File: config.mk
export PLATFORM = asap7
export DESIGN_NAME = cim_fp_normalizer
export DESIGN_NICKNAME = d
export VERILOG_FILES = /design/src/rtl/cim_fp_pkg.sv /design/src/rtl/cim_fp_lane_norm.sv /design/src/rtl/cim_fp_normalizer.sv
export SDC_FILE = /design/constraint.sdc
export NUM_CORES = 1
export LEC_CHECK = 0
export BUFFER_PORTS_ARGS = -buffer_cell BUFx2_ASAP7_75t_R
export CORE_UTILIZATION = 64
export CORNER = BC
export CTS_BUF_LIST = BUFx4_ASAP7_75t_R
export CTS_CLUSTER_DIAMETER = 8
export DETAILED_ROUTE_END_ITERATION = 16
export PLACE_DENSITY_LB_ADDON = 0.3
export SLEW_MARGIN = 0
export SYNTH_ARGS = -nofsm -noshare
export SYNTH_HDL_FRONTEND = slang
export SYNTH_SLANG_ARGS = --single-unit
File: constraint.sdc
# times in ps, capacitances in fF
create_clock -name clk -period 1670 [get_ports clk]
set_clock_uncertainty 20 [all_clocks]
set_input_delay 83.5 -clock clk [delete_from_list [all_inputs] [get_ports clk]]
set_output_delay 83.5 -clock clk [all_outputs]
set_load 1 [all_outputs]
File: src/rtl/cim_fp_pkg.sv
// cim_fp_pkg: shared types and constants for the CIM accumulator-to-float converter
package cim_fp_pkg;
    localparam int CIM_N_CH      = 4;
    localparam int CIM_ACC_W     = 18;
    localparam int CIM_EXP_W     = 5;
    localparam int CIM_MANT_W    = 3;
    localparam int CIM_FRAC_BITS = 5;

    typedef enum logic {RND_TRUNC = 1'b0, RND_RNE = 1'b1} rnd_mode_t;

    typedef struct packed {
        logic                  sign;
        logic [CIM_EXP_W-1:0]  exp;
        logic [CIM_MANT_W-1:0] mant;
    } fp_lane_t;

    // largest exponent that still encodes a finite value; all-ones is reserved for saturation
    function automatic int exp_max_finite(input int exp_w);
        return (1 << exp_w) - 2;
    endfunction

    localparam int EXP_MAX_FINITE = exp_max_finite(CIM_EXP_W);
endpackage

File: src/rtl/cim_fp_lane_norm.sv
// cim_fp_lane_norm: one lane of the capture / leading-one-align / round-and-pack datapath
module cim_fp_lane_norm
    import cim_fp_pkg::*;
#(
    parameter int ACC_W     = CIM_ACC_W,
    parameter int EXP_W     = CIM_EXP_W,
    parameter int MANT_W    = CIM_MANT_W,
    parameter int FRAC_BITS = CIM_FRAC_BITS
) (
    input  logic              clk,
    input  logic              RST,
    input  logic              en,
    input  logic              in_fp,
    input  logic              sign_in,
    input  logic [ACC_W-1:0]  acc,
    input  logic              s2_fp,
    input  rnd_mode_t         s2_rnd,
    input  logic [EXP_W-1:0]  s2_exp_max,
    output logic              sign_out,
    output logic [EXP_W-1:0]  exp_out,
    output logic [MANT_W-1:0] mant_out,
    output logic [ACC_W-1:0]  int_out,
    output logic              zero_flag,
    output logic              ovf_flag,
    output logic              udf_flag
);
    localparam int PW    = $clog2(ACC_W);
    localparam int EW    = EXP_W + 2;
    localparam int E_TOP = exp_max_finite(EXP_W);

    logic [ACC_W-1:0]     a1, raw1, raw2;
    logic                 sg1, sg2, g2, st2, z2;
    logic [PW-1:0]        msb, pos2;
    logic [ACC_W-2:0]     aligned;
    logic [MANT_W-1:0]    m2;
    logic [MANT_W:0]      m_rnd;
    logic signed [EW-1:0] e_raw;
    logic                 fz, udf_c, ovf_c;

    // S1: magnitude (ACC_W bits so the most negative value fits) and effective sign
    always_ff @(posedge clk or posedge RST)
        if (RST) begin
            a1   <= '0;
            raw1 <= '0;
            sg1  <= 1'b0;
        end else if (en) begin
            a1   <= acc[ACC_W-1] ? -acc : acc;
            raw1 <= acc;
            sg1  <= acc[ACC_W-1] ^ (in_fp & sign_in);
        end

    // leading-one detect and left alignment; the leading one itself is shifted out
    always_comb begin
        msb = '0;
        for (int i = 0; i < ACC_W; i++)
            if (a1[i]) msb = PW'(i);
        aligned = (ACC_W-1)'(a1 << (PW'(ACC_W - 1) - msb));
    end

    // S2: mantissa field, guard and sticky below the leading one
    always_ff @(posedge clk or posedge RST)
        if (RST) begin
            pos2 <= '0;
            m2   <= '0;
            g2   <= 1'b0;
            st2  <= 1'b0;
            z2   <= 1'b0;
            sg2  <= 1'b0;
            raw2 <= '0;
        end else if (en) begin
            pos2 <= msb;
            m2   <= aligned[ACC_W-2 -: MANT_W];
            g2   <= aligned[ACC_W-2-MANT_W];
            st2  <= |aligned[ACC_W-3-MANT_W:0];
            z2   <= ~|a1;
            sg2  <= sg1;
            raw2 <= raw1;
        end

    // rounding, exponent with carry-in, and range classification
    always_comb begin
        m_rnd = {1'b0, m2} + {{MANT_W{1'b0}}, s2_rnd == RND_RNE && g2 && (st2 || m2[0])};
        e_raw = EW'(s2_exp_max) + EW'(pos2) - EW'(FRAC_BITS) + EW'(m_rnd[MANT_W]);
        fz    = ~s2_fp | z2;
        udf_c = ~fz && e_raw < 1;
        ovf_c = ~fz && e_raw > E_TOP;
    end

    // S3: packed result registers driving the lane outputs
    always_ff @(posedge clk or posedge RST)
        if (RST) begin
            sign_out  <= 1'b0;
            exp_out   <= '0;
            mant_out  <= '0;
            int_out   <= '0;
            zero_flag <= 1'b0;
            ovf_flag  <= 1'b0;
            udf_flag  <= 1'b0;
        end else if (en) begin
            sign_out  <= sg2;
            exp_out   <= (fz || udf_c) ? '0 : ovf_c ? '1 : e_raw[EXP_W-1:0];
            mant_out  <= (fz || udf_c || ovf_c) ? '0 : m_rnd[MANT_W-1:0];
            int_out   <= s2_fp ? '0 : raw2;
            zero_flag <= s2_fp & z2;
            ovf_flag  <= ovf_c;
            udf_flag  <= udf_c;
        end
endmodule

File: src/rtl/cim_fp_normalizer.sv
// cim_fp_normalizer: 3-stage accumulator-to-float converter with valid/ready back-pressure
module cim_fp_normalizer
    import cim_fp_pkg::*;
#(
    parameter int N_CH      = CIM_N_CH,
    parameter int ACC_W     = CIM_ACC_W,
    parameter int EXP_W     = CIM_EXP_W,
    parameter int MANT_W    = CIM_MANT_W,
    parameter int FRAC_BITS = CIM_FRAC_BITS
) (
    input  logic                     clk,
    input  logic                     RST,
    input  logic                     in_valid,
    output logic                     in_ready,
    input  logic                     in_fp,
    input  logic                     rnd_mode,
    input  logic [EXP_W-1:0]         exp_max,
    input  logic [N_CH-1:0]          sign_in,
    input  logic [N_CH*ACC_W-1:0]    acc_in,
    output logic                     out_valid,
    input  logic                     out_ready,
    output logic                     out_fp,
    output logic [N_CH-1:0]          sign_out,
    output logic [N_CH*EXP_W-1:0]    exp_out,
    output logic [N_CH*MANT_W-1:0]   mant_out,
    output logic [N_CH*ACC_W-1:0]    int_out,
    output logic [N_CH-1:0]          zero_flag,
    output logic [N_CH-1:0]          ovf_flag,
    output logic [N_CH-1:0]          udf_flag
);
    logic             en, v1, v2, fp1, fp2;
    rnd_mode_t        rnd1, rnd2;
    logic [EXP_W-1:0] em1, em2;

    assign en       = out_ready | ~out_valid;
    assign in_ready = en;

    // valid chain and per-transaction controls advance together on one global enable
    always_ff @(posedge clk or posedge RST)
        if (RST) begin
            v1        <= 1'b0;
            v2        <= 1'b0;
            out_valid <= 1'b0;
            fp1       <= 1'b0;
            fp2       <= 1'b0;
            out_fp    <= 1'b0;
            rnd1      <= RND_TRUNC;
            rnd2      <= RND_TRUNC;
            em1       <= '0;
            em2       <= '0;
        end else if (en) begin
            v1        <= in_valid;
            v2        <= v1;
            out_valid <= v2;
            fp1       <= in_fp;
            fp2       <= fp1;
            out_fp    <= fp2;
            rnd1      <= rnd_mode_t'(rnd_mode);
            rnd2      <= rnd1;
            em1       <= exp_max;
            em2       <= em1;
        end

    for (genvar k = 0; k < N_CH; k++) begin : g_lane
        cim_fp_lane_norm #(
            .ACC_W(ACC_W), .EXP_W(EXP_W), .MANT_W(MANT_W), .FRAC_BITS(FRAC_BITS)
        ) u_lane (
            .clk       (clk),
            .RST       (RST),
            .en        (en),
            .in_fp     (in_fp),
            .sign_in   (sign_in[k]),
            .acc       (acc_in[k*ACC_W +: ACC_W]),
            .s2_fp     (fp2),
            .s2_rnd    (rnd2),
            .s2_exp_max(em2),
            .sign_out  (sign_out[k]),
            .exp_out   (exp_out[k*EXP_W +: EXP_W]),
            .mant_out  (mant_out[k*MANT_W +: MANT_W]),
            .int_out   (int_out[k*ACC_W +: ACC_W]),
            .zero_flag (zero_flag[k]),
            .ovf_flag  (ovf_flag[k]),
            .udf_flag  (udf_flag[k])
        );
    end
endmodule

# Word-level counts from Yosys, hierarchy flattened
# Index checks and enable logic that the tools add are counted.
[classes]
add_sub_neg = 24
eq_ne = 0
magnitude_cmp = 8
n_shift = 4
n_div = 0
mul = 0
muxes = 88
bitwise = 23
reduce_logical = 40
[ops]
columns = ["op", "n"]
rows = [
  ["2-to-1 mux 18 bit", 8],
  ["2-to-1 mux 4 bit", 32],
  ["2-to-1 mux 5 bit", 16],
  ["negation 18 bit", 4],
  ["OR reduction 18 bit", 4],
  ["<< shifter 18 x 5 -> 17 bit", 4],
  ["2-to-1 mux 3 bit", 20],
  ["OR reduction 13 bit", 4],
  ["adder 7 x 1 -> 7 bit", 4],
  ["> comparator 7 x 6 -> 1 bit (second input constant)", 4],
  ["< comparator 7 x 2 -> 1 bit (second input constant)", 4],
  ["subtractor 7 x 3 -> 7 bit (second input constant)", 4],
  ["adder 5 x 5 -> 6 bit", 4],
  ["subtractor 5 bit (first input constant)", 4],
  ["adder 3 x 1 -> 4 bit", 4],
  ["logical AND 1 bit", 16],
  ["2-to-1 mux 2 bit", 8],
  ["logical OR 1 bit", 12],
  ["AND 1 bit", 8],
  ["NOT 1 bit", 6],
  ["OR 1 bit", 5],
  ["zero test 1 bit", 4],
  ["2-to-1 mux 1 bit", 4],
  ["XOR 1 bit", 4],
]
[word_totals]
latch_bits = 0
word_cells = 265
ramBits = 0
n_memories = 0
mem_bits_ro = 0
inputBits = 87
reg_bits = 406
out_inout_bits = 123

# Depth between registers and ports, before layout
# Gate-level depths: netlist of run 1.
[logic_depth]
depth_word = 20
depth_mapped = 16
ltp_nobuf = 15

# Cells and area by module
# A second synthesis of run 1 with hierarchy kept.
[unflattened]
hier_cells = 2538
area_unflattened_um2 = 359.849
[modules_own_cells]
columns = ["module", "cells_per_inst", "area_per_inst_um2", "n_inst", "seq_area_each_um2"]
rows = [
  ["cim_fp_lane_norm", 615, 86.911, 4, 36.392],
  ["cim_fp_normalizer", 78, 12.203, 1, 6.823],
]

# Worst setup path before layout of run 1
# Ideal clock, no wire load.
[synth_path]
kind = "register -> register"
startpoint = "register em2[0]"
endpoint = "register g_lane[3].u_lane.exp_out[2]"
period_less_slack_ps = 387.8
setup_time_ps = 15.6
required_ps = 1634.4
path_buffers = 1
t_arrival_ps = 352.2
slack_ps = 1282.2
path_stages_with_launch = 17
path_cell_list = "DFFASRHQNx1 > BUFx2 > OR2x2 > FAx1 > INVx1 > FAx1 > INVx1 > FAx1 > FAx1 > NAND2x1 > NOR2x1 > OAI22x1 > INVx1 > OR2x2 > AO21x1 > OA21x2 > OAI22x1"
[synth_via]
elab_chain_cells = 7
word_cells_on_any_way = 10
classes_between = "add/sub (3); order compare (2); mux (2); reduce/logical (3)"
[synth_rtl]
columns = ["element", "line", "text"]
rows = [
  ["start: declaration", "cim_fp_normalizer.sv:33", "logic [EXP_W-1:0] em1, em2;"],
  ["start signal: assignment", "cim_fp_normalizer.sv:61", "em2 <= em1;"],
  ["adder 5 x 5 -> 6 bit *", "cim_fp_lane_norm.sv:83", "e_raw = EW'(s2_exp_max) + EW'(pos2) - EW'(FRAC_BITS) + EW'(m_rnd[MANT_W]);"],
  ["subtractor 7 x 3 -> 7 bit *", "cim_fp_lane_norm.sv:83", ""],
  ["adder 7 x 1 -> 7 bit *", "cim_fp_lane_norm.sv:83", ""],
  ["> comparator 7 x 6 -> 1 bit / < comparator 7 x 2 -> 1 bit (equally long branches)", "cim_fp_lane_norm.sv:86, cim_fp_lane_norm.sv:85", ""],
  ["logical AND 1 bit (on tied branches)", "cim_fp_lane_norm.sv:86, cim_fp_lane_norm.sv:85", ""],
  ["2-to-1 mux 5 bit / logical OR 1 bit (equally long branches)", "cim_fp_lane_norm.sv:101", "exp_out <= (fz || udf_c) ? '0 : ovf_c ? '1 : e_raw[EXP_W-1:0];"],
  ["2-to-1 mux 5 bit *", "cim_fp_lane_norm.sv:101", ""],
  ["end signal: assignment", "cim_fp_lane_norm.sv:101", ""],
  ["end: declaration", "cim_fp_lane_norm.sv:20", "output logic [EXP_W-1:0] exp_out,"],
]
# Mark *: on every way between the ends. The rest lies on a longest branch, timed or not.
# A chain may end at the register's enable or synchronous reset.

# Worst setup path after layout of run 1
[layout_path]
startpoint = "register out_valid"
endpoint = "register g_lane[2].u_lane.a1[15]"
[layout_via]
elab_chain_cells = 2
[layout_rtl]
columns = ["element", "line", "text"]
rows = [
  ["start: declaration", "cim_fp_normalizer.sv:20", "output logic out_valid,"],
  ["start signal: assignment", "cim_fp_normalizer.sv:54", "out_valid <= v2;"],
  ["NOT 1 bit", "cim_fp_normalizer.sv:35", "assign en = out_ready | ~out_valid;"],
  ["OR 1 bit", "cim_fp_normalizer.sv:35", ""],
  ["end signal: assignment", "cim_fp_lane_norm.sv:47", "a1 <= acc[ACC_W-1] ? -acc : acc;"],
  ["end: declaration", "cim_fp_lane_norm.sv:31", "logic [ACC_W-1:0] a1, raw1, raw2;"],
]
# No other way between the ends.

==> results.toml, run 1 <==
[clock_tree]
clock_latency_ps = 78
clk_pin_slew_ps = 13
cts_root_buffer = "BUFx4"
cts_sinks = 402
htreeDepth = 3
numCtsBuffers = 70
cts_tree = "done"
clockBufferDepth = 3
cts_setup_buffers = 0

[placed_design]
dpl.hpwl_um = 4790
pre_cts_ws_ps = 1048
io_buffers = 209
dp.cells = 3045
finalWeightedCongestion = 0.591

[hold_path]
hp-class = "in2reg"
hold_start = "acc_in[19]"
hold_end = "g_lane[1].u_lane.raw1[1]"
holdPathStages = 2

[pwr]
p_sw_frac = 0.397
p_switching_uw = 695
p_int_uw = 1050
p_seq_frac = 0.339
power.density_nw_per_um2 = 4530
power.leakage_uw = 0.188
power_frac_clock = 0.157
vdd_ir_drop_max_mv = 1.40
comb_power_share = 0.504

[final_layout]
nFillCells = 2671
final_net_count = 3126
area_delta_synth_final_pct = 12.4
drive_gt1_frac = 0.288
instances_no_fill = 3238
fin_util = 0.728
diodes = 0

[worst_setup_path]
path_depth = 8
path_buf_inv = 5
cp_max_fo = 120
r2r_setup_slack_ps = 982
arrival_ps = 728
crit_top_cell = "BUFx6f"
cpPeakStageDelay_ps = 80
path_cells = "NOR2x2, INVx3, BUFx16f, BUFx6f, BUFx6f, BUFx6f, NOR2x1, AO21x1"
reg2reg_depth = 8
worst_path_dominant_cell_family = "buffers and inverters"
critPathRequiredTime_ps = 1710
end_kind = "flip-flop"
critical_path_class = "reg2reg"
cp-start-kind = "flip-flop"
rr_startpoint = "out_valid"
r2r-end = "g_lane[2].u_lane.a1[15]"
slowest_stage = "INVx3"

[floorplan]
io_pins = 210
die_w_um = 25.2
start_util = 0.648
core_area_um2 = 530
chipHeight_um = 25.2
die_area_um2 = 633
rows = 85

[timing]
fmaxAchievable_ghz = 1.45
fin_crit_sh = 0.412
rsz0062_at_grt = "no"
finalSetupViolations = 0
hold_viol = 0
finalCriticalPeriod_ps = 688
setup_ws_ps = 982
slew_viol_final = 0
setup_tns_ps = 0
slew_headroom = 0.0261
worst_slew_pin_slew_ps = 312

[detailed_routing]
routed-wl-m3_um = 3560
wirelength_m2_um = 2290
via_per_inst = 7.59
drtIter0Drc = 750
firstDrtPassIters = 4
ant_nets = 0
wl_um = 6890
drc_errors = 0
wl_per_cell_um = 2.13
vias = 24600
dr_wl_m4_um = 829

[synthesis]
synth_area_leader_cell = "DFFASRHQNx1"
ys_seq_area_frac = 0.444
ys.flop_type = "DFFASRHQNx1"
synth_area_leaders = "DFFASRHQNx1, AO21x1, AND2x2, OAI21x1, BUFx2"
syn_area_um2 = 344
synth.avg_cell_area_um2 = 0.141
yosysUniqueCellTypes = 43
ys_warn_count = 1
synth_cells = 2443
synth_top_area_frac = 0.444
async_flop_share = 1.00
synth_seq_cells = 402

[global_routing]
grt_max_degree = 127
first_global_vias = 22300
grt-ovfl-total = 0
grt_usage = 0.129
grt_pass1_wl_um = 11100

[outcome]
run_status = "complete, no violations"

[run]
maxCapViolations = 0
[what timing repair did]
action                                 4_1_cts  5_1_grt
hold buffers                                53       21
resized for setup                            0        0
endpoints found under the hold margin       54       21
[per-layer routing]
layer,track usage,share of wire,up-vias
M7,0,0,-
M6,0,0,0
M5,0.0341,0.031,0
M4,0.0287,0.12,253
M3,0.267,0.52,1855
M2,0.305,0.33,13400
M1,-,-,9010
[worst max-delay path by stage]
stage	start	end	slack, ps
floorplan	RST	em1[0]	795
finish	out_valid	g_lane[2].u_lane.a1[15]	982
global placement	out_ready	g_lane[2].u_lane.raw1[14]	1053
global route	out_valid	in_ready	994
detailed placement	out_ready	g_lane[2].u_lane.a1[15]	1048
CTS	out_valid	in_ready	1030
[power groups by stage]
stage          Clock (µW)  Sequential (µW)  Combinational, µW
6_report              275              592                881
5_1_grt               291              599                916
4_1_cts               277              590                873
3_5_place_dp            0              597                868
3_3_place_gp            0              595                854
2_1_floorplan           0              579                785
[sequential cells by signal (all words and copies together) (netlist names), 12 cells and up]
| name | cells |
|---|---|
| g_lane.u_lane.mant_out | 12 |
| g_lane.u_lane.pos2 | 20 |
| g_lane.u_lane.int_out | 72 |
| g_lane.u_lane.raw1 | 72 |
| g_lane.u_lane.a1 | 68 |
| g_lane.u_lane.m2 | 12 |
| g_lane.u_lane.exp_out | 20 |
| g_lane.u_lane.raw2 | 72 |
[logic make-up after synthesis]
| family | after synthesis | share of synthesized area |
|---|---|---|
| other cells | 1 | 0.000127 |
| fa+ha+maj | 17 | 0.00989 |
| xor+xnor | 85 | 0.0397 |
| simple gates | 801 | 0.211 |
| buf+inv | 410 | 0.0686 |
| flops | 402 | 0.444 |
| compound gates | 727 | 0.227 |
[cell type report]
cell class	count	area (µm²)	share of cell area
clock inverters	20	1.22	0.00317
multi-input cells	1630	168	0.434
flip-flops and latches	402	152	0.395
clock buffers	97	9.90	0.0256
inverters	222	9.80	0.0254
tie cells	402	17.6	0.0455
repair buffers	295	22.7	0.0587
well taps	170	4.96	0.0128
[metrics by stage]
stage	hold WS [ps]	total power [µW]	instance area (µm²)
6_report	7.49	1750	386
5_1_grt	-0.195	1810	386
4_1_cts	0.0937	1740	384
3_5_place_dp	18.0	1470	369
3_3_place_gp	17.8	1450	369
2_1_floorplan	15.6	1360	361
[cell usage after synthesis (all sizes together) (13+ instances only)]
| cell type | n |
|---|---|
| OR5 | 14 |
| AO21 | 276 |
| INV | 222 |
| AND4 | 52 |
| DFFASRHQN | 402 |
| AO22 | 13 |
| BUF | 188 |
| OR4 | 29 |
| FA | 16 |
| XNOR2 | 59 |
| AND2 | 180 |
| OAI21 | 120 |
| OR2 | 27 |
| XOR2 | 26 |
| OA21 | 101 |
| NAND2 | 150 |
| OA211 | 49 |
| NOR2 | 145 |
| AND3 | 57 |
| AOI21 | 103 |
| OR3 | 134 |
| AO221 | 14 |
[placed cells by master (no fill, tap or decap), drive strengths merged, types with 4 or more instances in the layout]
cell	Yosys	final
DFFASRHQN	402	402
TIEHI	1	402
BUF	188	392
AO21	276	276
INV	222	242
AND2	180	180
NAND2	150	150
NOR2	145	145
OR3	134	134
OAI21	120	120
AOI21	103	103
OA21	101	101
XNOR2	59	59
AND3	57	57
AND4	52	52
OA211	49	49
OR4	29	29
OR2	27	27
XOR2	26	26
FA	16	16
AO221	14	14
OR5	14	14
AO22	13	13
AO32	10	10
AOI22	9	9
OA33	8	8
NOR3	7	7
AND5	6	6
OAI22	6	6
AOI211	4	4
[worst register-to-register path: stages, from the launching register on]
cell	delay (ps)
DFFASRHQNx1	76
NOR2x2	78
INVx3	117
BUFx16f	50
BUFx6f	40
BUFx6f	146
BUFx6f	73
NOR2x1	58
AO21x1	15
No activity file was read; power rests on OpenSTA's default activity.
==> run 2, diff against run 1 <==
--- a/config.mk
+++ b/config.mk
@@ -6,7 +6,7 @@
 export NUM_CORES = 1
 export LEC_CHECK = 0
 export BUFFER_PORTS_ARGS = -buffer_cell BUFx2_ASAP7_75t_R
-export CORE_UTILIZATION = 64
+export CORE_UTILIZATION = 56
 export CORNER = BC
 export CTS_BUF_LIST = BUFx4_ASAP7_75t_R
 export CTS_CLUSTER_DIAMETER = 8
==> constraint.sdc (replaced) <==
# times in ps, capacitances in fF
create_clock -name clk -period 560 [get_ports clk]
set_clock_uncertainty 20 [all_clocks]
set_input_delay 28 -clock clk [delete_from_list [all_inputs] [get_ports clk]]
set_output_delay 28 -clock clk [all_outputs]
set_load 1 [all_outputs]
==> run 2 against run 1 <==
The flow now finishes with violations (slew limit). Final cell count grew 13%. Critical endpoint is now in_ready. Die area grew 13%. Critical path depth shrank 4. Setup slack lost 900 ps. Routed wire length grew 8.5%. Sequential cell count is the same. First-iteration DRC count shrank 0.93%. Sequential share of layout area shrank 2.9 points. Hold slack lost 2.6 ps.
==> results.toml, run 2 (synthesis gave the netlist of run 1 again) <==
[placed_design]
finalWeightedCongestion = 0.578
dpl.hpwl_um = 4770
io_buffers = 209

[timing]
rsz0062_at_grt = "no"
slew_headroom = -0.0510
finalSetupViolations = 0
worst_slew_pin_slew_ps = 336
finalCriticalPeriod_ps = 477
setup_tns_ps = 0
fin_crit_sh = 0.853
hold_viol = 0
slew_viol_final = 35
holdWs_ps = 4.87
fmaxAchievable_ghz = 2.09

[detailed_routing]
drc_errors = 0
wl_per_cell_um = 2.04
wirelength_m2_um = 2590
dr_wl_m4_um = 805
firstDrtPassIters = 6
wl_um = 7470
via_per_inst = 7.24
ant_nets = 0
drtIter0Drc = 743
vias = 26500
routed-wl-m3_um = 3850

[floorplan]
rows = 91
die_w_um = 26.8
die_area_um2 = 716
io_pins = 210
chipHeight_um = 26.8
core_area_um2 = 608
start_util = 0.565

[worst_setup_path]
cpPeakStageDelay_ps = 94
worst_path_dominant_cell_family = "buffers and inverters"
cp-start-kind = "flip-flop"
cp_max_fo = 76
path_buf_inv = 3
critPathRequiredTime_ps = 512
end_kind = "output pin"
critical_path_class = "reg2out"
slowest_stage = "INVx3"
path_cells = "NOR2x2, INVx3, BUFx3, BUFx2"
arrival_ps = 429

[global_routing]
grt-ovfl-total = 0
grt_max_degree = 123
grt_pass1_wl_um = 12100
grt_usage = 0.126
first_global_vias = 24600

[hold_path]
hp-class = "in2reg"

[final_layout]
final_cell_mix = "BUFx2, DFFASRHQNx1, TIEHIx1, AO21x1, INVx1"
area_delta_synth_final_pct = 21.2
final_net_count = 3536
reg_top3 = "g_lane.u_lane.int_out (72), g_lane.u_lane.raw1 (72), g_lane.u_lane.raw2 (72)"
layout_commonest_cell = "BUFx2"
drive_gt1_frac = 0.372
nFillCells = 2882
diodes = 0

[clock_tree]
clockBufferDepth = 3
cts_setup_buffers = 0
cts_hold_buf = 475
htreeDepth = 3
clock_latency_ps = 78
numCtsBuffers = 70
cts_sinks = 402
cts_tree = "done"
cts_root_buffer = "BUFx4"
clk_pin_slew_ps = 14

[pwr]
vdd_ir_drop_max_mv = 4.78
power.leakage_uw = 0.206
power.density_nw_per_um2 = 12800

[outcome]
violations = "slew limit"
run_status = "finished, violations left"

[run]
maxCapViolations = 0
## run 2: changes by cell type in the layout (fill, tap and decap cells not counted), sizes merged
cell and change:
INV +6, BUF +407
## run 2: worst min-delay path, stage by stage
cell and delay, ps:
BUFx2 11, BUFx2 34, NAND2x1 10, XNOR2x2 17
AO21x1 13
## run 2: path summary, 6_finish.rpt
check,start,endpoint,slack [ps],cells past startpoint
worst max-delay path,out_valid,in_ready,83,4
worst min-delay path,acc_in[17],g_lane[0].u_lane.a1[13],5,5
worst min register to register,g_lane[1].u_lane.raw1[12],g_lane[1].u_lane.raw2[12],17,1
max in group asynchronous,RST,g_lane[3].u_lane.raw1[13],417,8
min in group asynchronous,RST,g_lane[0].u_lane.a1[12],16,8
worst max register to register,out_valid,g_lane[3].u_lane.raw1[4],113,6
## run 2: layout make-up
class                      count  area [µm²]  area share
tie                          402        17.6      0.0422
clock buffer                  94        9.59      0.0230
multi-input combinational   1630         168       0.402
tap                          182        5.31      0.0127
sequential                   402         152       0.366
inverter                     222        9.84      0.0236
clock inverter                26        1.55     0.00371
timing repair buffer         705        52.5       0.126
## run 2: metal layers
metal | part of all wire | global-route usage | vias to the layer above
M5 | 0.031 | 0.0292 | 0
M7 | 0 | 0 | -
M2 | 0.35 | 0.294 | 14700
M4 | 0.11 | 0.0271 | 245
M1 | - | - | 9832
M6 | 0 | 0 | 0
M3 | 0.52 | 0.267 | 1785
## run 2: per-stage QoR
| stage | cell area (µm²) | cells | worst slack (ps) | utilization | power [µW] |
|---|---|---|---|---|---|
| after floorplan | 361 | 2844 | 129 | - | 4050 |
| after global placement | 370 | 3067 | 149 | 0.610 | 4330 |
| after detailed placement | 370 | 3067 | 136 | 0.610 | 4370 |
| after CTS | 416 | 3662 | 87.4 | 0.685 | 5290 |
| final | 416 | 3663 | 82.5 | 0.685 | 5320 |
| after global routing | 416 | 3663 | 68.1 | 0.685 | 5500 |
## run 2: where the power goes
part	total [µW]	switching (µW)	internal, µW
clock network	822	412	410
logic	2740	1370	1370
registers	1760	335	1430
==> run 3, diff against run 2 <==
--- a/config.mk
+++ b/config.mk
@@ -6,12 +6,12 @@
 export NUM_CORES = 1
 export LEC_CHECK = 0
 export BUFFER_PORTS_ARGS = -buffer_cell BUFx2_ASAP7_75t_R
-export CORE_UTILIZATION = 56
+export CORE_UTILIZATION = 55
 export CORNER = BC
-export CTS_BUF_LIST = BUFx4_ASAP7_75t_R
 export CTS_CLUSTER_DIAMETER = 8
 export DETAILED_ROUTE_END_ITERATION = 16
 export PLACE_DENSITY_LB_ADDON = 0.3
+export REMOVE_ABC_BUFFERS = 1
 export SLEW_MARGIN = 0
 export SYNTH_ARGS = -nofsm -noshare
 export SYNTH_HDL_FRONTEND = slang
==> run 3 against run 2 <==
The flow now finishes without violations. Fmax grew 7.6%. Core utilization shrank 0.66 points. Sequential cell count is the same. Register-to-register slack gained 16 ps. Global-route usage shrank 0.59 points. Sequential share of layout area shrank 0.36 points. Die area grew 1.7%. Clock-buffer cell count shrank 60. Clock power grew 22%. Critical path depth is the same. Highest routed layer unchanged.
==> results.toml, run 3 (synthesis gave the netlist of run 1 again) <==
[outcome]
run_status = "complete, no violations"

[floorplan]
die_area_um2 = 729
io_pins = 210
chipHeight_um = 27.0
core_area_um2 = 620
start_util = 0.554
die_w_um = 27.0
rows = 92

[final_layout]
multi_input_comb_area_um2 = 168
drive_gt1_frac = 0.363
nFillCells = 2940
layout_commonest_cell = "BUFx2"
reg_top3 = "g_lane.u_lane.int_out (72), g_lane.u_lane.raw1 (72), g_lane.u_lane.raw2 (72)"
final_net_count = 3512
instances_no_fill = 3615
area_delta_synth_final_pct = 22.4
final_cell_mix = "BUFx2, DFFASRHQNx1, TIEHIx1, AO21x1, INVx1"
regArea_um2 = 152
diodes = 0

[timing]
slew_viol_final = 0
finalCriticalPeriod_ps = 444
fmaxAchievable_ghz = 2.25
worst_slew_pin_slew_ps = 309
setup_ws_ps = 116
finalSetupViolations = 0
hold_viol = 0
fin_crit_sh = 0.792
holdWs_ps = 1.84
rsz0062_at_grt = "no"
slew_headroom = 0.0352

[worst_setup_path]
critPathLaunch = "out_valid"
rr_startpoint = "em2[0]"
r2r_setup_slack_ps = 128
arrival_ps = 396
critical_path_class = "reg2out"
path_cells = "NOR2x2, INVx3, BUFx6f, BUFx2"
r2r-end = "g_lane[3].u_lane.mant_out[1]"
end_kind = "output pin"
cp-start-kind = "flip-flop"
critPathRequiredTime_ps = 512
cp_max_fo = 45
reg2reg_depth = 13
slowest_stage = "DFFASRHQNx1"
cpPeakStageDelay_ps = 78

[clock_tree]
cts_setup_buffers = 0
cts_root_buffer = "BUFx8"
cts_sinks = 402
cts_tree = "done"
clock_latency_ps = 80
cts_resized = 0
htreeDepth = 1
clockBufferDepth = 3
numCtsBuffers = 29
clk_pin_slew_ps = 14

[detailed_routing]
wl_per_cell_um = 2.04
dr_wl_m4_um = 768
vias = 26200
wirelength_m2_um = 2520
wl_um = 7390
ant_nets = 0
routed-wl-m3_um = 3900
firstDrtPassIters = 4
drc_errors = 0
drtIter0Drc = 734
via_per_inst = 7.26

[placed_design]
dp.cells = 3074
dpl.hpwl_um = 4880
finalWeightedCongestion = 0.577
io_buffers = 209
pre_cts_ws_ps = 140

[pwr]
power.density_nw_per_um2 = 13100
power.leakage_uw = 0.210
vdd_ir_drop_max_mv = 5.60

[hold_path]
hp-class = "in2async"

[global_routing]
first_global_vias = 24400
grt_usage = 0.120
grt_pass1_wl_um = 12000
grt_max_degree = 113
grt-ovfl-total = 0

[run]
maxCapViolations = 0
[run 3: changes by cell type in the layout (fill, tap and decap cells not counted), sizes merged]
cell and delta:
CKINVDC +10, BUF -43, INV -17
[run 3: stage by stage]
step | instance area [µm²] | util | power, µW | setup TNS, ps
2_1_floorplan | 347 | - | 4380 | -1236330
3_3_place_gp | 371 | 0.598 | 4320 | 0
3_5_place_dp | 371 | 0.598 | 4370 | 0
4_1_cts | 421 | 0.679 | 5480 | 0
5_1_grt | 421 | 0.679 | 5670 | 0
6_report | 421 | 0.679 | 5500 | 0
[run 3: how the worst max path moves through the flow]
stage	end	slack (ps)	depth (start not counted)
2_1_floorplan	g_lane[2].u_lane.m2[2]	-3350	5
3_3_place_gp	g_lane[3].u_lane.exp_out[2]	148	15
3_5_place_dp	g_lane[3].u_lane.exp_out[2]	140	15
4_1_cts	in_ready	125	4
5_1_grt	in_ready	96	4
6_report	in_ready	116	4
[run 3: layout make-up]
class | instances | share of cell area
clock buffers | 34 | 0.0231
clock inverters | 19 | 0.0106
inverters | 222 | 0.0233
multi-input cells | 1630 | 0.398
flip-flops and latches | 402 | 0.362
well taps | 184 | 0.0128
tie cells | 402 | 0.0418
repair buffers | 722 | 0.128
[run 3: where the power goes]
group / internal, µW / leakage [µW] / switching (µW)
combinational: 1370 / 0.152 / 1370
sequential: 1430 / 0.0464 / 334
clock: 529 / 0.0118 / 473
[run 3: timing repair]
item,CTS,global route
hold endpoints to repair,245,0
hold buffers,488,0
setup endpoints to repair,0,0
[run 3: critical path: cells and delay by family (launching register included)]
family | cells | cell delay [ps]
DFF | 1 | 78
buffers and inverters | 3 | 136
and+or+nand+nor | 1 | 61
[run 3: routing by layer]
metal  part of all wire  up-vias  track usage
M7                    0        -            0
M6                    0        0            0
M5                0.027        0       0.0213
M4                 0.10      204       0.0223
M3                 0.53     1658        0.263
M2                 0.34    14600        0.279
M1                    -     9759            -
